<file path="config.mk">
export PLATFORM = ihp-sg13g2
export DESIGN_NAME = dmem_lsu_flat
export DESIGN_NICKNAME = d
export VERILOG_FILES = /design/src/rtl/dmem_lsu_if.sv /design/src/rtl/dmem_lsu.sv /design/src/flat_wrapper.sv
export SDC_FILE = /design/constraint.sdc
export NUM_CORES = 1
export LEC_CHECK = 0
export BUFFER_PORTS_ARGS = -buffer_cell sg13g2_buf_1
export CAP_MARGIN = 20
export CORE_ASPECT_RATIO = 0.6
export CORE_MARGIN = 20
export CORE_UTILIZATION = 45
export CTS_BUF_LIST = sg13g2_buf_8
export CTS_CLUSTER_DIAMETER = 200
export CTS_CLUSTER_SIZE = 5
export DETAILED_ROUTE_END_ITERATION = 10
export HOLD_SLACK_MARGIN = 0.1
export PLACE_DENSITY_LB_ADDON = 0.3
export SLEW_MARGIN = 0
export SYNTH_ARGS = -nofsm -noshare
export SYNTH_HDL_FRONTEND = slang
export SYNTH_SLANG_ARGS = --single-unit
</file>
<file path="constraint.sdc">
create_clock -name clock -period 4.29 [get_ports clock]
set_input_delay 0.2145 -clock clock [delete_from_list [all_inputs] [get_ports clock]]
set_output_delay 0.2145 -clock clock [all_outputs]
set_load 0.01 [all_outputs]
</file>
<file path="src/rtl/dmem_lsu_if.sv">
// dmem_lsu_if
//   Bundles the three channels around the load/store unit:
//     req_*  request channel from the MEM stage (valid/ready)
//     rsp_*  response channel back to the MEM stage (valid/ready)
//     mem_*  raw port of the combinational byte-addressed data memory
//   Modports:
//     slave  - the LSU itself: accepts requests, produces responses and
//              drives the memory port
//     master - the environment around it: pipeline stage plus memory
interface dmem_lsu_if;
  logic        req_valid;
  logic        req_ready;
  logic        req_store;
  logic [2:0]  req_funct3;
  logic [31:0] req_addr;
  logic [31:0] req_wdata;

  logic        rsp_valid;
  logic        rsp_ready;
  logic [31:0] rsp_data;
  logic        rsp_fault;

  logic [31:0] mem_address;
  logic        mem_read_write;
  logic [31:0] mem_data_in;
  logic [1:0]  mem_access_size;
  logic [31:0] mem_data_out;

  modport slave (
    input  req_valid, req_store, req_funct3, req_addr, req_wdata,
    output req_ready,
    output rsp_valid, rsp_data, rsp_fault,
    input  rsp_ready,
    output mem_address, mem_read_write, mem_data_in, mem_access_size,
    input  mem_data_out
  );

  modport master (
    output req_valid, req_store, req_funct3, req_addr, req_wdata,
    input  req_ready,
    input  rsp_valid, rsp_data, rsp_fault,
    output rsp_ready,
    input  mem_address, mem_read_write, mem_data_in, mem_access_size,
    output mem_data_out
  );
endinterface

</file>
<file path="src/rtl/dmem_lsu.sv">
// dmem_lsu
//   Load/store initiator between the MEM pipeline stage and a combinational
//   byte-addressed data memory. One request is accepted per handshake,
//   classified (funct3 validity, address range, optional alignment), issued
//   to the memory for exactly one cycle, and answered on the response channel
//   with sign/zero-extended load data or a fault flag.
//
//   Ports:
//     clock  - single rising-edge clock
//     reset  - synchronous, active-high
//     bus    - dmem_lsu_if.slave (req_*, rsp_*, mem_* channels)
//
//   Parameters:
//     MEM_BASE  - byte address of memory byte 0
//     MEM_BYTES - memory size in bytes
//
//   Build option:
//     LSU_MISALIGN_TRAP_EN - when defined, misaligned halfword/word accesses
//                            fault instead of being issued to the memory.
//
//   All outputs are registered; the mem_* port sits at its idle values
//   (MEM_BASE, read, word, zero data) outside the single ACCESS cycle.
module dmem_lsu #(
  parameter logic [31:0] MEM_BASE  = 32'h01000000,
  parameter int unsigned MEM_BYTES = 1048576
) (
  input  logic      clock,
  input  logic      reset,
  dmem_lsu_if.slave bus
);

  // Address of the last valid byte, kept in 33 bits so the comparison with
  // addr + size - 1 never wraps.
  localparam logic [32:0] MEM_LAST = {1'b0, MEM_BASE} + 33'(MEM_BYTES) - 33'd1;

  typedef enum logic [1:0] {
    IDLE   = 2'd0,
    ACCESS = 2'd1,
    RESP   = 2'd2
  } state_e;

  state_e      state_q, state_d;
  logic        req_ready_q, req_ready_d;
  logic        rsp_valid_q, rsp_valid_d;
  logic [31:0] rsp_data_q, rsp_data_d;
  logic        rsp_fault_q, rsp_fault_d;
  logic [2:0]  funct3_q, funct3_d;
  logic [31:0] mem_address_q, mem_address_d;
  logic        mem_read_write_q, mem_read_write_d;
  logic [31:0] mem_data_in_q, mem_data_in_d;
  logic [1:0]  mem_access_size_q, mem_access_size_d;

  // ---------------------------------------------------------------------
  // Request classification (evaluated on the live request in IDLE)
  // ---------------------------------------------------------------------
  logic [1:0]  size_m1;
  logic [32:0] last_byte;
  logic        bad_funct3;
  logic        out_of_range;
  logic        misaligned;
  logic        req_fault;

  always_comb begin
    unique case (bus.req_funct3[1:0])
      2'd0:    size_m1 = 2'd0;
      2'd1:    size_m1 = 2'd1;
      default: size_m1 = 2'd3;
    endcase
  end

  assign last_byte    = {1'b0, bus.req_addr} + {31'd0, size_m1};
  assign out_of_range = (bus.req_addr < MEM_BASE) || (last_byte > MEM_LAST);

  // Loads reject 3, 6, 7; stores only know SB/SH/SW (0..2).
  assign bad_funct3 = bus.req_store ? (bus.req_funct3 > 3'd2)
                                    : ((bus.req_funct3[1:0] == 2'b11) ||
                                       (bus.req_funct3[2:1] == 2'b11));

`ifdef LSU_MISALIGN_TRAP_EN
  assign misaligned = ((bus.req_funct3[1:0] == 2'd1) && bus.req_addr[0]) ||
                      ((bus.req_funct3[1:0] == 2'd2) && (bus.req_addr[1:0] != 2'b00));
`else
  // The memory is byte-granular, so misaligned accesses are simply issued.
  assign misaligned = 1'b0;
`endif

  assign req_fault = bad_funct3 || out_of_range || misaligned;

  // ---------------------------------------------------------------------
  // Load data extension, applied to the memory read during ACCESS
  // ---------------------------------------------------------------------
  logic [31:0] load_ext;

  always_comb begin
    unique case (funct3_q)
      3'd0:    load_ext = {{24{bus.mem_data_out[7]}},  bus.mem_data_out[7:0]};
      3'd1:    load_ext = {{16{bus.mem_data_out[15]}}, bus.mem_data_out[15:0]};
      3'd4:    load_ext = {24'd0, bus.mem_data_out[7:0]};
      3'd5:    load_ext = {16'd0, bus.mem_data_out[15:0]};
      default: load_ext = bus.mem_data_out;
    endcase
  end

  // ---------------------------------------------------------------------
  // Next-state and registered-output logic
  // ---------------------------------------------------------------------
  always_comb begin
    state_d           = state_q;
    rsp_valid_d       = rsp_valid_q;
    rsp_data_d        = rsp_data_q;
    rsp_fault_d       = rsp_fault_q;
    funct3_d          = funct3_q;
    // The memory port returns to idle unless a non-faulting request is
    // being accepted this cycle; this is what limits a store to one cycle.
    mem_address_d     = MEM_BASE;
    mem_read_write_d  = 1'b0;
    mem_data_in_d     = 32'd0;
    mem_access_size_d = 2'd2;

    unique case (state_q)
      IDLE: begin
        if (bus.req_valid) begin
          funct3_d = bus.req_funct3;
          if (req_fault) begin
            state_d     = RESP;
            rsp_valid_d = 1'b1;
            rsp_fault_d = 1'b1;
            rsp_data_d  = 32'd0;
          end else begin
            state_d           = ACCESS;
            mem_address_d     = bus.req_addr;
            mem_read_write_d  = bus.req_store;
            mem_data_in_d     = bus.req_store ? bus.req_wdata : 32'd0;
            mem_access_size_d = bus.req_funct3[1:0];
          end
        end
      end

      ACCESS: begin
        state_d     = RESP;
        rsp_valid_d = 1'b1;
        rsp_fault_d = 1'b0;
        // Stores answer with zero data; mem_read_write_q marks this cycle's
        // access as a store.
        rsp_data_d  = mem_read_write_q ? 32'd0 : load_ext;
      end

      RESP: begin
        if (bus.rsp_ready) begin
          state_d     = IDLE;
          rsp_valid_d = 1'b0;
          rsp_fault_d = 1'b0;
          rsp_data_d  = 32'd0;
        end
      end

      default: begin
        state_d = IDLE;
      end
    endcase

    // Ready is registered from the next state, so it is low through reset
    // and during the cycle a response is consumed.
    req_ready_d = (state_d == IDLE);
  end

  always_ff @(posedge clock) begin
    if (reset) begin
      state_q           <= IDLE;
      req_ready_q       <= 1'b0;
      rsp_valid_q       <= 1'b0;
      rsp_data_q        <= 32'd0;
      rsp_fault_q       <= 1'b0;
      funct3_q          <= 3'd2;
      mem_address_q     <= MEM_BASE;
      mem_read_write_q  <= 1'b0;
      mem_data_in_q     <= 32'd0;
      mem_access_size_q <= 2'd2;
    end else begin
      state_q           <= state_d;
      req_ready_q       <= req_ready_d;
      rsp_valid_q       <= rsp_valid_d;
      rsp_data_q        <= rsp_data_d;
      rsp_fault_q       <= rsp_fault_d;
      funct3_q          <= funct3_d;
      mem_address_q     <= mem_address_d;
      mem_read_write_q  <= mem_read_write_d;
      mem_data_in_q     <= mem_data_in_d;
      mem_access_size_q <= mem_access_size_d;
    end
  end

  assign bus.req_ready       = req_ready_q;
  assign bus.rsp_valid       = rsp_valid_q;
  assign bus.rsp_data        = rsp_data_q;
  assign bus.rsp_fault       = rsp_fault_q;
  assign bus.mem_address     = mem_address_q;
  assign bus.mem_read_write  = mem_read_write_q;
  assign bus.mem_data_in     = mem_data_in_q;
  assign bus.mem_access_size = mem_access_size_q;

endmodule

</file>
<file path="src/flat_wrapper.sv">
// flat-port wrapper written by rule: the top's interface ports become plain ports
module dmem_lsu_flat 
#(
  parameter logic [31:0] MEM_BASE  = 32'h01000000,
  parameter int unsigned MEM_BYTES = 1048576
)
  (clock, reset, bus_req_valid, bus_req_store, bus_req_funct3, bus_req_addr, bus_req_wdata, bus_req_ready, bus_rsp_valid, bus_rsp_data, bus_rsp_fault, bus_rsp_ready, bus_mem_address, bus_mem_read_write, bus_mem_data_in, bus_mem_access_size, bus_mem_data_out);
  dmem_lsu_if bus_i ();
  input  logic clock;
  input  logic reset;
  input wire logic [$bits(bus_i.req_valid)-1:0] bus_req_valid;
  input wire logic [$bits(bus_i.req_store)-1:0] bus_req_store;
  input wire logic [$bits(bus_i.req_funct3)-1:0] bus_req_funct3;
  input wire logic [$bits(bus_i.req_addr)-1:0] bus_req_addr;
  input wire logic [$bits(bus_i.req_wdata)-1:0] bus_req_wdata;
  output wire logic [$bits(bus_i.req_ready)-1:0] bus_req_ready;
  output wire logic [$bits(bus_i.rsp_valid)-1:0] bus_rsp_valid;
  output wire logic [$bits(bus_i.rsp_data)-1:0] bus_rsp_data;
  output wire logic [$bits(bus_i.rsp_fault)-1:0] bus_rsp_fault;
  input wire logic [$bits(bus_i.rsp_ready)-1:0] bus_rsp_ready;
  output wire logic [$bits(bus_i.mem_address)-1:0] bus_mem_address;
  output wire logic [$bits(bus_i.mem_read_write)-1:0] bus_mem_read_write;
  output wire logic [$bits(bus_i.mem_data_in)-1:0] bus_mem_data_in;
  output wire logic [$bits(bus_i.mem_access_size)-1:0] bus_mem_access_size;
  input wire logic [$bits(bus_i.mem_data_out)-1:0] bus_mem_data_out;
  assign bus_i.req_valid = bus_req_valid;
  assign bus_i.req_store = bus_req_store;
  assign bus_i.req_funct3 = bus_req_funct3;
  assign bus_i.req_addr = bus_req_addr;
  assign bus_i.req_wdata = bus_req_wdata;
  assign bus_req_ready = bus_i.req_ready;
  assign bus_rsp_valid = bus_i.rsp_valid;
  assign bus_rsp_data = bus_i.rsp_data;
  assign bus_rsp_fault = bus_i.rsp_fault;
  assign bus_i.rsp_ready = bus_rsp_ready;
  assign bus_mem_address = bus_i.mem_address;
  assign bus_mem_read_write = bus_i.mem_read_write;
  assign bus_mem_data_in = bus_i.mem_data_in;
  assign bus_mem_access_size = bus_i.mem_access_size;
  assign bus_i.mem_data_out = bus_mem_data_out;
  dmem_lsu #(.MEM_BASE(MEM_BASE), .MEM_BYTES(MEM_BYTES)) u_core (.clock(clock), .reset(reset), .bus(bus_i));
endmodule
</file>
Yosys cells after proc, flatten, opt, wreduce, memory -nomap -nowiden
Index checks and enable logic that the tools add are counted.
{"block": "totals", "register_bits": 107, "latchBits": 0, "mem_bits_rw": 0, "romBits": 0, "out_inout_bits": 102, "memories": 0}
{"block": "classes", "add_sub_neg": 1, "mul": 0, "div": 0, "magnitude_cmp": 3, "eq_ne": 11, "shifts": 0, "mux": 17, "n_bitwise": 3, "reduce_logical": 12}
{"cell": "32-bit 2-to-1 mux", "count": 4}
{"cell": "32-bit case mux with 4 select lines", "count": 1}
{"cell": "32-bit case mux with 3 select lines", "count": 1}
{"cell": "32-bit by 2-bit adder with 33-bit output", "count": 1}
{"cell": "33-bit by 25-bit > comparator with 1-bit output, second input constant", "count": 1}
{"cell": "32-bit by 25-bit less-than comparator with 1-bit output, second input constant", "count": 1}
{"cell": "2-bit equality test, second input constant", "count": 3}
{"cell": "3-bit equality test, second input constant", "count": 2}
{"cell": "2-bit zero test", "count": 3}
{"cell": "2-bit 2-to-1 mux", "count": 3}
{"cell": "1-bit case mux with 3 select lines", "count": 2}
{"cell": "2-bit case mux with 3 select lines", "count": 1}
{"cell": "5-bit OR reduction", "count": 1}
{"cell": "2-bit by 1-bit equality test with 1-bit output, second input constant", "count": 2}
{"cell": "1-bit 2-to-1 mux", "count": 4}
{"cell": "2-bit inequality test, second input constant", "count": 2}
{"cell": "2-bit case mux with 2 select lines", "count": 1}
{"cell": "4-bit AND reduction", "count": 1}
{"cell": "4-bit OR reduction", "count": 1}
{"cell": "3-bit by 1-bit equality test with 1-bit output, second input constant", "count": 1}
{"cell": "3-bit by 2-bit > comparator with 1-bit output, second input constant", "count": 1}
{"cell": "3-bit zero test", "count": 1}
{"cell": "1-bit logical OR", "count": 3}
{"cell": "1-bit NOT", "count": 3}
{"cell": "3 further kinds", "count": 3}

Logic depth before layout (Yosys ltp)
Gate-level depths: netlist (run 1).
{"block": "logic_depth", "word_depth": 10, "depth_mapped": 8, "ltp_nobuf": 6}

Worst setup path after synthesis (run 1)
No wires, ideal clock.
{"block": "synth_path", "kind": "in2reg", "startpoint": "input bus_req_addr[2]", "endpoint": "register u_core.mem_data_in_q[10], in the netlist u_core.bus.mem_data_in[10]", "setup_ns": 0.116, "arrival_ns": 1.461, "required_time_ns": 4.174, "slack_ns": 2.713, "path_stages": 7, "path_buffers": 1, "cell_sequence": "nand4_1 nor4_2 nand4_1 mux2_2 nor4_2 buf_8 and2_1"}
{"block": "synth_between", "elab_chain_len": 5, "word_cells_on_any_way": 6, "cone_classes": "add/sub: 1; order compare: 2; reduce/logical: 3"}
{"item": "start: declaration", "line": "flat_wrapper.sv:14", "rtl": "input wire logic [$bits(bus_i.req_addr)-1:0] bus_req_addr;"}
{"item": "32-bit by 2-bit adder with 33-bit output", "line": "dmem_lsu.sv:71", "rtl": "assign last_byte = {1'b0, bus.req_addr} + {31'd0, size_m1};"}
{"item": "33-bit by 25-bit > comparator with 1-bit output", "line": "dmem_lsu.sv:72", "rtl": "assign out_of_range = (bus.req_addr < MEM_BASE) || (last_byte > MEM_LAST);"}
{"item": "1-bit logical OR (*)", "line": "dmem_lsu.sv:72"}
{"item": "1-bit logical OR (*)", "line": "dmem_lsu.sv:87", "rtl": "assign req_fault = bad_funct3 || out_of_range || misaligned;"}
{"item": "5-bit OR reduction (no source line) (*)"}
{"item": "end signal: assignment", "line": "dmem_lsu.sv:188", "rtl": "mem_data_in_q <= mem_data_in_d;"}
{"item": "end: declaration", "line": "dmem_lsu.sv:50", "rtl": "logic [31:0] mem_data_in_q, mem_data_in_d;"}
Every way passes the cells marked *; elsewhere a longest branch is shown, timed or not.
A chain may end at the register's enable or synchronous reset.

Final worst setup path (run 1)
{"block": "layout_path", "startpoint": "input bus_req_addr[2]", "endpoint": "register u_core.mem_data_in_q[0], in the netlist u_core.bus.mem_data_in[0]"}
Same word-level chain as after synthesis.

==> results of run 1 <==
## routing by layer
metal / vias up / global-route usage (%) / wire, um
Metal1: 2049 / - / -
Metal2: 1620 / 21.1 / 10300
Metal3: 77 / 13.2 / 8280
Metal4: 2 / 0.122 / 448
Metal5: - / 0 / 7
## area by class of cell
cell class              instances  area, sq um
clock buffers                  17          401
flip-flops and latches        107         5240
inverters                       3         16.3
tie cells                     119          864
multi-input cells             266         2460
repair buffers                243         1830
fillers                       855         6000
clock inverters                 5         27.2
## critical path: cells and delay by family
family	cells	cell delay [ns]
muxes	1	0.22
buffers and inverters	4	0.61
and+or+nand+nor	5	0.97
## cell families (layout without fill, tap and decap cells)
family | count (synthesis) | in the layout | share of synthesized area [%]
simple gates | 170 | 170 | 18.6
flops | 107 | 107 | 65.7
buf+inv | 29 | 268 | 3.27
mux | 3 | 3 | 0.705
compound gates | 92 | 92 | 11.4
xor+xnor | 1 | 1 | 0.182
other cells | 2 | 119 | 0.182
## through the flow
step	hold WS [ns]	total power [W]	worst slack, ns	instances
after floorplan	0.292	0.00142	2.71	521
after global placement	0.291	0.00146	2.22	731
after detailed placement	0.299	0.00146	2.10	731
after CTS	0.108	0.00198	2.35	753
after global routing	0.102	0.00204	2.21	760
final	0.125	0.00198	2.39	760
## synth_stat cells (all sizes together)
cell	count	area share, %
a21o	4	0.64
a21oi	11	1.3
a22oi	32	4.4
and2	54	6.1
and4	2	0.36
buf	26	3.1
dfrbpq	107	66
inv	3	0.20
mux2	3	0.70
nand2	80	7.3
nand2b	7	0.80
nand3	1	0.11
nand4	7	0.96
nor2	1	0.091
nor2b	5	0.61
nor3	3	0.43
nor4	5	1.1
o21ai	45	5.1
or2	2	0.23
or3	2	0.32
or4	1	0.18
tiehi	1	0.091
tielo	1	0.091
xnor2	1	0.18
## final timing paths
kind | from | to | slack (ns) | cells after the start
max | bus_req_addr[2] | u_core.bus.mem_data_in[0]$_SDFF_PP0_ | 2.39 | 10
min | bus_req_wdata[7] | u_core.bus.mem_data_in[7]$_SDFF_PP0_ | 0.13 | 2
max reg2reg | u_core.state_q[1]$_SDFF_PP0_ | u_core.bus.mem_data_in[0]$_SDFF_PP0_ | 2.52 | 8
min reg2reg | u_core.bus.rsp_data[2]$_SDFFE_PP0P_ | u_core.bus.rsp_data[2]$_SDFFE_PP0P_ | 0.30 | 2
## repair_timing
action                                 in CTS  in global routing
endpoints found under the hold margin       0                  7
gates resized for setup                     0                  0
hold buffers                                0                  7
## sequential cells by signal, indices dropped and copies added, names as in the netlist
register	flops
u_core.bus.req_ready	1
u_core.bus.rsp_fault	1
u_core.bus.mem_read_write	1
u_core.bus.rsp_valid	1
u_core.state_q	2
u_core.bus.mem_address	32
u_core.funct3_q	3
u_core.bus.mem_data_in	32
u_core.bus.mem_access_size	2
u_core.bus.rsp_data	32
## power breakdown
part	internal [W]	total, W	switching, W
Combinational	0.0000364	0.0000929	0.0000565
Clock	0.000292	0.000524	0.000231
Sequential	0.00135	0.00136	0.00000443
==> impl_table.tex, run 1 <==
\begin{tabular}{lr}
\hline
Metric & Value \\
\hline
\multicolumn{2}{l}{\textbf{Routing}} \\
\quad Routed Antenna Nets & 0 \\
\quad Sum of routed wire length over all layers & 19000 um \\
\quad Vias after detailed routing & around 3.7k \\
\quad Violation count after the first detailed-route iteration & 220 \\
\quad Vias per cell & $\sim$5 \\
\quad Residual DRC count & 0 \\
\quad Count of TritonRoute iterations in the first routing pass & 4 \\
\quad Average detailed-routed wire length per instance & between 20 and 25 um \\
\multicolumn{2}{l}{\textbf{CTS}} \\
\quad Post-CTS Setup Repair Bufs & 0 \\
\quad H-tree lvl count & 4 \\
\quad Clock transition at the register clock pins on the worst setup and hold paths after CTS & approximately 0.03 ns \\
\quad Clock Path Buffers & 2 \\
\quad Number of sinks driven by the clock tree & between 100 and 150 \\
\quad Clock buffers created by TritonCTS & 17 \\
\quad Clock latency on the worst-skew pair & roughly 0.23 ns \\
\quad CTS tree & built \\
\quad Buffer type at the clock tree root & sg13g2\_buf\_8 \\
\multicolumn{2}{l}{\textbf{Floorplanning}} \\
\quad Rows & 26 \\
\quad N\_taps & 0 \\
\quad Number of top-level design ports & a little over 200 \\
\quad Starting density of the core & around 47\% \\
\quad DIE AREA & just over 30000 sq um \\
\quad Core Area & roughly 17000 sq um \\
\quad Die X & between 200 and 250 um \\
\quad DIE HEIGHT & around 140 um \\
\multicolumn{2}{l}{\textbf{STA}} \\
\quad Final Critical Period & 1.90 ns \\
\quad Setup repair after global routing missed its margin & no \\
\quad Pins over their fanout limit & 1 \\
\quad Worst Skew & $\sim$0.0047 ns \\
\quad Slew of the pin with the lowest slew margin & roughly 0.29 ns \\
\quad Total count of max-transition violations in the final report & 0 \\
\quad Max\_slew headroom & 88.6\% \\
\quad Aggregate negative setup slack & 0 ns \\
\quad Tcrit/Tclk final & between 40\% and 50\% \\
\quad Number of failing setup endpoints in the final timing report & 0 \\
\quad Hold violation total from the final report & 0 \\
\quad Maximum operating frequency & about 530 MHz \\
\multicolumn{2}{l}{\textbf{Setup path}} \\
\quad Maximum net fanout on the critical path & 8 \\
\quad Critical path launch point type & input pin \\
\quad Cell mode on critical path & sg13g2\_buf\_1 \\
\quad Slowest Stage Delay on Critical Path & approximately 0.24 ns \\
\quad Cell breakdown of the critical path & buf\_1, nand4\_1, nor4\_2, nand4\_1, mux2\_2, nor4\_2, buf\_1, buf\_1, buf\_1, and2\_1 \\
\quad Required arrival time at the worst endpoint & 4.40 ns \\
\quad Crit. End Element & register \\
\quad Signal arrival time at the worst endpoint & 2.01 ns \\
\quad Max stage delay cell, worst path & sg13g2\_nor4\_2 \\
\quad Category of the critical setup timing path & in2reg \\
\multicolumn{2}{l}{\textbf{Pwr}} \\
\quad Total power density per cell area & between 150 and 200 nW/um\^{}2 \\
\quad Maximum ir drop on the vdd rail & between 4000 and 5000 uV \\
\quad Leakage power total & approximately 430 nW \\
\multicolumn{2}{l}{\textbf{Placement}} \\
\quad Placer congestion estimate & a little over 0.6 \\
\quad Half-perimeter wire length of the detailed placement result & $\sim$16000 um \\
\quad Cell area reported after detailed placement & 10300 sq um \\
\quad \# port buffers & around 210 \\
\multicolumn{2}{l}{\textbf{Synth}} \\
\quad Post-Synthesis Mean Instance Area & 19.8 sq um \\
\quad Cell variety after synth & 30 \\
\quad Number of warnings printed during yosys synthesis & 1 \\
\quad Number of cells produced by synthesis & about 400 \\
\quad Sequential area share after synthesis & about two thirds \\
\quad Post-synth design cell area & between 7000 and 8000 sq um \\
\quad Synth Register Bits & 107 \\
\multicolumn{2}{l}{\textbf{Outcome}} \\
\quad Violations in the final reports & max-fanout violations \\
\quad Run status & complete, but fails checks \\
\multicolumn{2}{l}{\textbf{Cells and area}} \\
\quad Layout-stage area growth over the synthesis result & 35.8\% \\
\quad Fin nets & approximately 860 \\
\quad Commonest cells after routing, fill and taps aside & 236 x sg13g2\_buf\_1, 108 x sg13g2\_tiehi, 107 x sg13g2\_dfrbpq\_1, 80 x sg13g2\_nand2\_1, 54 x sg13g2\_and2\_1 \\
\quad Fraction of final layout cells sized beyond drive strength 1 & $\sim$3.0\% \\
\quad Final core utilization & between 60 and 70\% \\
\quad Design Area, Final & about 11000 sq um \\
\quad Ant. Diodes & 0 \\
\quad Commonest non-fill, non-tap cell in the layout & sg13g2\_buf\_1 \\
\multicolumn{2}{l}{\textbf{GRT}} \\
\quad Number of antenna violations at the first check in global routing & 0 \\
\quad Combined global-route utilization of all metal layers & between 8 and 9\% \\
\quad Remaining global-route overflow & 0 \\
\quad Pin count of the biggest net entering global routing & 17 \\
\quad Wire length of the first global-routing pass & around 28000 um \\
\quad Via count of the first global-routing pass & between 3k and 4k \\
\multicolumn{2}{l}{\textbf{Flow run}} \\
\quad Max-cap violation count & 0 \\
\multicolumn{2}{l}{\textbf{Min path}} \\
\quad Worst hold path type & in2reg \\
\hline
\end{tabular}
No activity file was read; power rests on OpenSTA's default activity.
==> run 2, diff against run 1 <==
Clock period 4.29 ns to 1.85 ns, I/O delays scaled along.
==> run 2 against run 1 <==
  * The flow still finishes with violations (max-fanout violations)
  * Sequential cell count unchanged
  * Sequential power increased by 130%
  * Final cell count increased by 8.7%
  * Count of clock-buffer cells in the layout unchanged
  * Clock power increased by 130%
  * Core utilization increased by 6.1 points
  * Critical path depth increased by 1
  * Clock skew decreased by 0.0028 ns
  * Register-to-register slack got worse by 2.2 ns
  * Combinational power increased to 3.2 times the previous value
  * Total power increased by 140%
  * Highest routed layer is now Metal4
==> impl_table.tex, run 2 (synthesis results as in run 1) <==
\begin{tabular}{lr}
\hline
Metric & Value \\
\hline
\multicolumn{2}{l}{\textbf{Floorplanning}} \\
\quad N\_taps & 0 (unchanged) \\
\quad DIE AREA & 30300 sq um (unchanged) \\
\quad DIE HEIGHT & 143 um (unchanged) \\
\quad Starting density of the core & 47.4\% (unchanged) \\
\quad Number of top-level design ports & 206 (unchanged) \\
\quad Core Area & 16800 sq um (unchanged) \\
\quad Die X & 212 um (unchanged) \\
\quad Rows & 26 (unchanged) \\
\multicolumn{2}{l}{\textbf{Setup path}} \\
\quad Category of the critical setup timing path & in2reg \\
\quad Sum of buffers and inverters on the critical path & 5 (+1) \\
\quad Capturing point of the worst reg2reg path & u\_core.bus.mem\_data\_in[1]\$\_SDFF\_PP0\_ \\
\quad Critical path launch point type & input pin \\
\quad R2r startpoint & u\_core.state\_q[0]\$\_SDFF\_PP0\_ \\
\quad Maximum net fanout on the critical path & 8 (unchanged) \\
\quad Max stage delay cell, worst path & sg13g2\_dlygate4sd3\_1 \\
\quad Cell mode on critical path & sg13g2\_buf\_1 \\
\quad Required arrival time at the worst endpoint & 1.96 ns (-2.44 ns) \\
\quad Cell breakdown of the critical path & dlygate4sd3\_1, buf\_1, a21oi\_1, nor3\_1, nand4\_1, mux2\_2, nor4\_2, buf\_2, buf\_8, buf\_1, and2\_1 \\
\quad Crit. End Element & register \\
\quad Worst path top cell family by delay & buffers and inverters \\
\quad Slowest Stage Delay on Critical Path & 0.37 ns (+0.13 ns) \\
\quad Signal arrival time at the worst endpoint & 1.93 ns (-0.08 ns) \\
\quad R2R cell count & 9 (+1) \\
\quad R2r setup slk & 0.34 ns (-2.18 ns) \\
\multicolumn{2}{l}{\textbf{Flow run}} \\
\quad Max-cap violation count & 0 (unchanged) \\
\multicolumn{2}{l}{\textbf{Routing}} \\
\quad Vias after detailed routing & 4104 (+9.5\%) \\
\quad Vias per cell & 4.97 (+0.75\%) \\
\quad Routed Antenna Nets & 0 (unchanged) \\
\quad Residual DRC count & 0 (unchanged) \\
\quad Highest metal layer with signal wires & Metal4 \\
\quad Length of routed wiring on Metal2 & 11800 um (+15\%) \\
\quad Count of TritonRoute iterations in the first routing pass & 4 (unchanged) \\
\quad Sum of routed wire length over all layers & 21000 um (+11\%) \\
\quad Routed length on Metal4 & 406 um (-9.4\%) \\
\quad Routed wire length on Metal3 & 8780 um (+6.1\%) \\
\quad Average detailed-routed wire length per instance & 25.4 um (+1.7\%) \\
\quad Violation count after the first detailed-route iteration & 223 (+1.4\%) \\
\multicolumn{2}{l}{\textbf{CTS}} \\
\quad Clock latency on the worst-skew pair & 0.23 ns (about the same) \\
\quad Number of sinks driven by the clock tree & 107 (unchanged) \\
\quad Clock buffers created by TritonCTS & 17 (unchanged) \\
\quad Buffer type at the clock tree root & sg13g2\_buf\_8 \\
\quad CTS tree & built \\
\quad Clock Path Buffers & 2 (unchanged) \\
\quad H-tree lvl count & 4 (unchanged) \\
\quad Clock transition at the register clock pins on the worst setup and hold paths after CTS & 0.03 ns (about the same) \\
\multicolumn{2}{l}{\textbf{GRT}} \\
\quad Remaining global-route overflow & 0 (unchanged) \\
\quad Combined global-route utilization of all metal layers & 9.14\% (+0.80 points) \\
\quad Wire length of the first global-routing pass & 31200 um (+11\%) \\
\quad Via count of the first global-routing pass & 4318 (+10\%) \\
\quad Pin count of the biggest net entering global routing & 17 (unchanged) \\
\quad Number of antenna violations at the first check in global routing & 0 (unchanged) \\
\multicolumn{2}{l}{\textbf{Pwr}} \\
\quad Total design power & 0.00467 W (+140\%) \\
\quad Maximum ir drop on the vdd rail & 6590 uV (+53\%) \\
\quad Leakage power total & 390 nW (-9.1\%) \\
\quad Total power density per cell area & 393 nW/um\^{}2 (+120\%) \\
\multicolumn{2}{l}{\textbf{STA}} \\
\quad Final Critical Period & 1.82 ns \\
\quad Hold violation total from the final report & 0 (unchanged) \\
\quad Pins over their fanout limit & 1 (unchanged) \\
\quad Max\_slew headroom & 86.7\% (-1.9 points) \\
\quad Worst Skew & 0.00193 ns (-0.00280 ns) \\
\quad Maximum operating frequency & approximately 550 MHz \\
\quad Total count of max-transition violations in the final report & 0 (unchanged) \\
\quad Number of failing setup endpoints in the final timing report & 0 (unchanged) \\
\quad Tcrit/Tclk final & a little under 100\% \\
\quad Aggregate negative setup slack & 0 ns (unchanged) \\
\quad Slew of the pin with the lowest slew margin & 0.334 ns (+0.0485 ns) \\
\multicolumn{2}{l}{\textbf{Outcome}} \\
\quad Run status & complete, but fails checks \\
\quad Violations in the final reports & max-fanout violations \\
\multicolumn{2}{l}{\textbf{Cells and area}} \\
\quad Commonest non-fill, non-tap cell in the layout & sg13g2\_buf\_1 \\
\quad Ant. Diodes & 0 (unchanged) \\
\quad Commonest cells after routing, fill and taps aside & 237 x sg13g2\_buf\_1, 108 x sg13g2\_tiehi, 107 x sg13g2\_dfrbpq\_1, 80 x sg13g2\_nand2\_1, 63 x sg13g2\_dlygate4sd3\_1 \\
\quad Fin nets & 927 (+7.7\%) \\
\quad Fraction of final layout cells sized beyond drive strength 1 & 3.87\% (+0.85 points) \\
\quad Layout-stage area growth over the synthesis result & 48.7\% \\
\multicolumn{2}{l}{\textbf{Min path}} \\
\quad Worst hold path type & in2reg \\
\quad Worst min-delay path endpoint & u\_core.bus.rsp\_data[1]\$\_SDFFE\_PP0P\_ \\
\quad Number of cells on the worst hold path & 3 (+1) \\
\quad Hold path start & bus\_mem\_data\_out[1] \\
\multicolumn{2}{l}{\textbf{Placement}} \\
\quad Placer congestion estimate & 0.600 (-0.97\%) \\
\quad \# port buffers & 205 (unchanged) \\
\quad Half-perimeter wire length of the detailed placement result & 16300 um (+2.1\%) \\
\hline
\end{tabular}
==> run 2: where the power goes <==
group / switching [W] / internal (W)
combinational: 0.000145 / 0.000149
sequential: 0.00000995 / 0.00314
clock: 0.000543 / 0.000678
==> run 2: worst max path at each step <==
stage | startpoint | end | slack [ns] | cells after the start
global placement | bus_req_addr[2] | u_core.bus.mem_data_in[29]$_SDFF_PP0_ | 0.1 | 9
finish | bus_req_addr[0] | u_core.bus.mem_data_in[1]$_SDFF_PP0_ | 0.03 | 11
CTS | bus_req_addr[0] | u_core.bus.mem_data_in[1]$_SDFF_PP0_ | 0.02 | 10
global route | bus_req_addr[0] | u_core.bus.mem_data_in[1]$_SDFF_PP0_ | -0.02 | 12
detailed placement | bus_req_addr[2] | u_core.bus.mem_data_in[5]$_SDFF_PP0_ | 0.02 | 9
floorplan | bus_req_addr[2] | u_core.bus.mem_data_in[10]$_SDFF_PP0_ | 0.39 | 7
==> run 2: worst reg2reg max path, stage by stage (launching register included) <==
cell and delay (ns):
sg13g2_dfrbpq_1 0.23, sg13g2_nor2b_1 0.06, sg13g2_a21oi_1 0.09, sg13g2_and2_1 0.19, sg13g2_nand2_1 0.16, sg13g2_nor4_2 0.13, sg13g2_buf_2 0.15, sg13g2_buf_8 0.09
sg13g2_buf_1 0.15, sg13g2_and2_1 0.13
==> run 2: area by class of cell <==
| class | count | area [sq um] |
|---|---|---|
| clock buffer | 17 | 401 |
| timing repair buffer | 309 | 2850 |
| multi-input combinational | 266 | 2460 |
| tie | 119 | 864 |
| inverter | 3 | 16.3 |
| clock inverter | 5 | 27.2 |
| sequential | 107 | 5240 |
| fill | 778 | 4980 |
==> run 2: routing by layer <==
layer / track usage [%] / up-vias
Metal2: 24.3 / 1852
Metal5: 0 / -
Metal1: - / 2180
Metal3: 13.7 / 72
Metal4: 0 / 0
==> run 2: through the flow <==
| step | instances | utilization (%) | hold WS [ns] | setup slack [ns] | cell area [sq um] |
|---|---|---|---|---|---|
| global route | 826 | 70.4 | 0.109 | -0.0250 | 11900 |
| global placement | 738 | 61.6 | 0.237 | 0.0969 | 10400 |
| floorplan | 521 | - | 0.179 | 0.395 | 8830 |
| detailed placement | 738 | 61.6 | 0.239 | 0.0155 | 10400 |
| finish | 826 | 70.4 | 0.116 | 0.0275 | 11900 |
| CTS | 823 | 70.3 | 0.103 | 0.0155 | 11800 |
==> run 2: repair_timing <==
item | in CTS | in global routing
endpoints found under the hold margin | 64 | 0
hold buffers | 63 | 0
endpoints found under the setup margin | 0 | 40
resized for setup | 0 | 0
setup buffers | 0 | 3
==> run 3, diff against run 2 <==
Clock period 1.85 ns to 2.05 ns, I/O delays scaled along.
==> run 3 against run 2 <==
  * The run still ends with max-fanout violations unresolved
  * Global-route usage increased by 0.39 points
  * Sequential cell count unchanged
  * Register-to-register slack improved by 0.29 ns
  * Critical path depth unchanged
  * Sequential share of layout area increased by 0.30 points
  * Clock skew increased by 0.0038 ns
  * Critical path type unchanged
  * Critical endpoint is now u_core.bus.mem_data_in[5]$_SDFF_PP0_
==> impl_table.tex, run 3 (synthesis results as in run 1) <==
\begin{tabular}{lr}
\hline
Metric & Value \\
\hline
\multicolumn{2}{l}{\textbf{Floorplanning}} \\
\quad Number of top-level design ports & 206 (unchanged) \\
\quad DIE AREA & 30300 sq um (unchanged) \\
\quad DIE HEIGHT & 143 um (unchanged) \\
\quad Rows & 26 (unchanged) \\
\quad Core Area & 16800 sq um (unchanged) \\
\quad N\_taps & 0 (unchanged) \\
\quad Die X & 212 um (unchanged) \\
\quad Starting density of the core & 47.4\% (unchanged) \\
\multicolumn{2}{l}{\textbf{Pwr}} \\
\quad Maximum ir drop on the vdd rail & 6500 uV (-1.3\%) \\
\quad Switching power & 0.000638 W (-8.6\%) \\
\quad P\_int & 0.00358 W (-9.8\%) \\
\quad Sequential share of power & 67.5\% (about the same) \\
\quad Leakage power total & 392 nW (+0.47\%) \\
\quad Total power density per cell area & 358 nW/um\^{}2 (-9.0\%) \\
\quad Clock network fraction of total power & 26.2\% (about the same) \\
\quad Proportion of total power due to net switching & 15.1\% (+0.17 points) \\
\quad Part of the power in combinational logic & 6.3\% (about the same) \\
\multicolumn{2}{l}{\textbf{Setup path}} \\
\quad Worst setup path startpoint & bus\_req\_addr[10] \\
\quad R2r setup slk & 0.63 ns (+0.29 ns) \\
\quad Maximum net fanout on the critical path & 8 (unchanged) \\
\quad Cell mode on critical path & sg13g2\_buf\_1 \\
\quad Max stage delay cell, worst path & sg13g2\_dlygate4sd3\_1 \\
\quad Critical path launch point type & input pin \\
\quad Sum of buffers and inverters on the critical path & 5 (unchanged) \\
\quad Crit. End Element & register \\
\quad R2r startpoint & u\_core.state\_q[0]\$\_SDFF\_PP0\_ \\
\quad Cell breakdown of the critical path & dlygate4sd3\_1, buf\_1, nand4\_1, nor3\_1, nand4\_1, buf\_1, mux2\_2, nor4\_2, buf\_2, buf\_1, and2\_1 \\
\quad Signal arrival time at the worst endpoint & 1.97 ns (+0.04 ns) \\
\quad Category of the critical setup timing path & in2reg \\
\quad Worst path top cell family by delay & simple AND/OR/NAND/NOR gates \\
\quad Slowest Stage Delay on Critical Path & 0.35 ns (-0.02 ns) \\
\quad Required arrival time at the worst endpoint & 2.16 ns (+0.20 ns) \\
\multicolumn{2}{l}{\textbf{Outcome}} \\
\quad Violations in the final reports & max-fanout violations \\
\quad Run status & complete, but fails checks \\
\multicolumn{2}{l}{\textbf{Min path}} \\
\quad Hold path start & bus\_mem\_data\_out[7] \\
\quad Worst hold path type & in2reg \\
\multicolumn{2}{l}{\textbf{Cells and area}} \\
\quad Ant. Diodes & 0 (unchanged) \\
\quad Layout-stage area growth over the synthesis result & 47.7\% \\
\quad Fin nets & 922 (-0.54\%) \\
\quad Commonest non-fill, non-tap cell in the layout & sg13g2\_buf\_1 \\
\quad Design Area, Final & 11800 sq um (-0.67\%) \\
\quad Fraction of final layout cells sized beyond drive strength 1 & 3.17\% (-0.71 points) \\
\quad Commonest cells after routing, fill and taps aside & 240 x sg13g2\_buf\_1, 108 x sg13g2\_tiehi, 107 x sg13g2\_dfrbpq\_1, 80 x sg13g2\_nand2\_1, 61 x sg13g2\_dlygate4sd3\_1 \\
\multicolumn{2}{l}{\textbf{GRT}} \\
\quad Via count of the first global-routing pass & 4392 (+1.7\%) \\
\quad Wire length of the first global-routing pass & 32200 um (+3.4\%) \\
\quad Remaining global-route overflow & 0 (unchanged) \\
\quad Number of antenna violations at the first check in global routing & 0 (unchanged) \\
\quad Pin count of the biggest net entering global routing & 17 (unchanged) \\
\quad Combined global-route utilization of all metal layers & 9.53\% (+0.39 points) \\
\multicolumn{2}{l}{\textbf{CTS}} \\
\quad Clock transition at the register clock pins on the worst setup and hold paths after CTS & 0.03 ns (about the same) \\
\quad Number of sinks driven by the clock tree & 107 (unchanged) \\
\quad H-tree lvl count & 4 (unchanged) \\
\quad Buffer type at the clock tree root & sg13g2\_buf\_8 \\
\quad Clock Path Buffers & 2 (unchanged) \\
\quad Clock latency on the worst-skew pair & 0.23 ns (about the same) \\
\quad Clock buffers created by TritonCTS & 17 (unchanged) \\
\quad CTS tree & built \\
\quad Post\_cts resized & 0 (unchanged) \\
\multicolumn{2}{l}{\textbf{Flow run}} \\
\quad Max-cap violation count & 0 (unchanged) \\
\multicolumn{2}{l}{\textbf{STA}} \\
\quad Total count of max-transition violations in the final report & 0 (unchanged) \\
\quad Max\_slew headroom & 87.5\% (+0.83 points) \\
\quad Worst Skew & 0.00576 ns (+0.00383 ns) \\
\quad Final Critical Period & around 1.9 ns \\
\quad Pins over their fanout limit & 1 (unchanged) \\
\quad Maximum operating frequency & between 500 and 600 MHz \\
\quad Slew of the pin with the lowest slew margin & 0.313 ns (-0.0208 ns) \\
\quad Aggregate negative setup slack & 0 ns (unchanged) \\
\quad Hold violation total from the final report & 0 (unchanged) \\
\quad Setup repair after global routing missed its margin & no \\
\quad Number of failing setup endpoints in the final timing report & 0 (unchanged) \\
\quad Tcrit/Tclk final & slightly above 90\% \\
\multicolumn{2}{l}{\textbf{Placement}} \\
\quad Cell area reported after detailed placement & 10300 sq um (-0.38\%) \\
\quad \# port buffers & 205 (unchanged) \\
\quad Placer congestion estimate & 0.602 (+0.32\%) \\
\quad Half-perimeter wire length of the detailed placement result & 16300 um (-0.14\%) \\
\multicolumn{2}{l}{\textbf{Routing}} \\
\quad Average detailed-routed wire length per instance & 26.1 um (+2.6\%) \\
\quad Residual DRC count & 0 (unchanged) \\
\quad Violation count after the first detailed-route iteration & 316 (+42\%) \\
\quad Vias per cell & 5.05 (+1.7\%) \\
\quad Count of TritonRoute iterations in the first routing pass & 4 (unchanged) \\
\quad Vias after detailed routing & 4148 (+1.1\%) \\
\quad Routed Antenna Nets & 0 (unchanged) \\
\quad Sum of routed wire length over all layers & 21400 um (+1.9\%) \\
\hline
\end{tabular}
run 3: worst paths after layout:
kind | cells past startpoint | end
hold / removal | 3 | u_core.bus.rsp_data[7]$_SDFFE_PP0P_
hold reg to reg | 2 | u_core.bus.rsp_data[30]$_SDFFE_PP0P_
setup / recovery | 11 | u_core.bus.mem_data_in[5]$_SDFF_PP0_
setup reg to reg | 8 | u_core.bus.mem_data_in[5]$_SDFF_PP0_
run 3: stage by stage:
stage	cells	worst slack (ns)	total power (W)	hold WS (ns)	utilization (%)
after CTS	818	0.134	0.00423	0.103	69.8
final	821	0.187	0.00422	0.120	70.0
after global routing	821	0.0544	0.00434	0.101	70.0
after detailed placement	735	0.253	0.00305	0.249	61.4
after global placement	735	0.311	0.00305	0.247	61.4
after floorplan	521	0.585	0.00297	0.189	-
run 3: cell type report:
type	count	area [sq um]
multi-input cells	266	2460
clock inverters	5	27.2
fillers	774	5060
inverters	3	16.3
tie cells	119	864
clock buffers	17	401
repair buffers	304	2770
flip-flops and latches	107	5240
run 3: what timing repair did:
item | in CTS | in global routing
hold buffers | 61 | 0
endpoints found under the setup margin | 0 | 27
setup buffers | 0 | 3
endpoints found under the hold margin | 61 | 0
run 3: worst min-delay path, stage by stage:
cell	delay [ns]
sg13g2_buf_1	0.07
sg13g2_a22oi_1	0.09
sg13g2_o21ai_1	0.05
run 3: power by group through the flow:
stage               registers, W   logic, W  clock network, W
finish                   0.00284   0.000266           0.00111
global route             0.00284   0.000293           0.00120
CTS                      0.00284   0.000254           0.00113
detailed placement       0.00287   0.000181                 0
global placement         0.00287   0.000177                 0
floorplan                0.00287  0.0000943                 0
run 3: routing by layer:
layer | share of wire, % | wire [um] | vias to the layer above | GRT usage, %
Metal2 | 56 | 11900 | 1865 | 25.5
Metal3 | 41 | 8660 | 112 | 13.8
Metal5 | 0 | 0 | - | 0
Metal4 | 3.8 | 803 | 0 | 0.472
Metal1 | - | - | 2171 | -
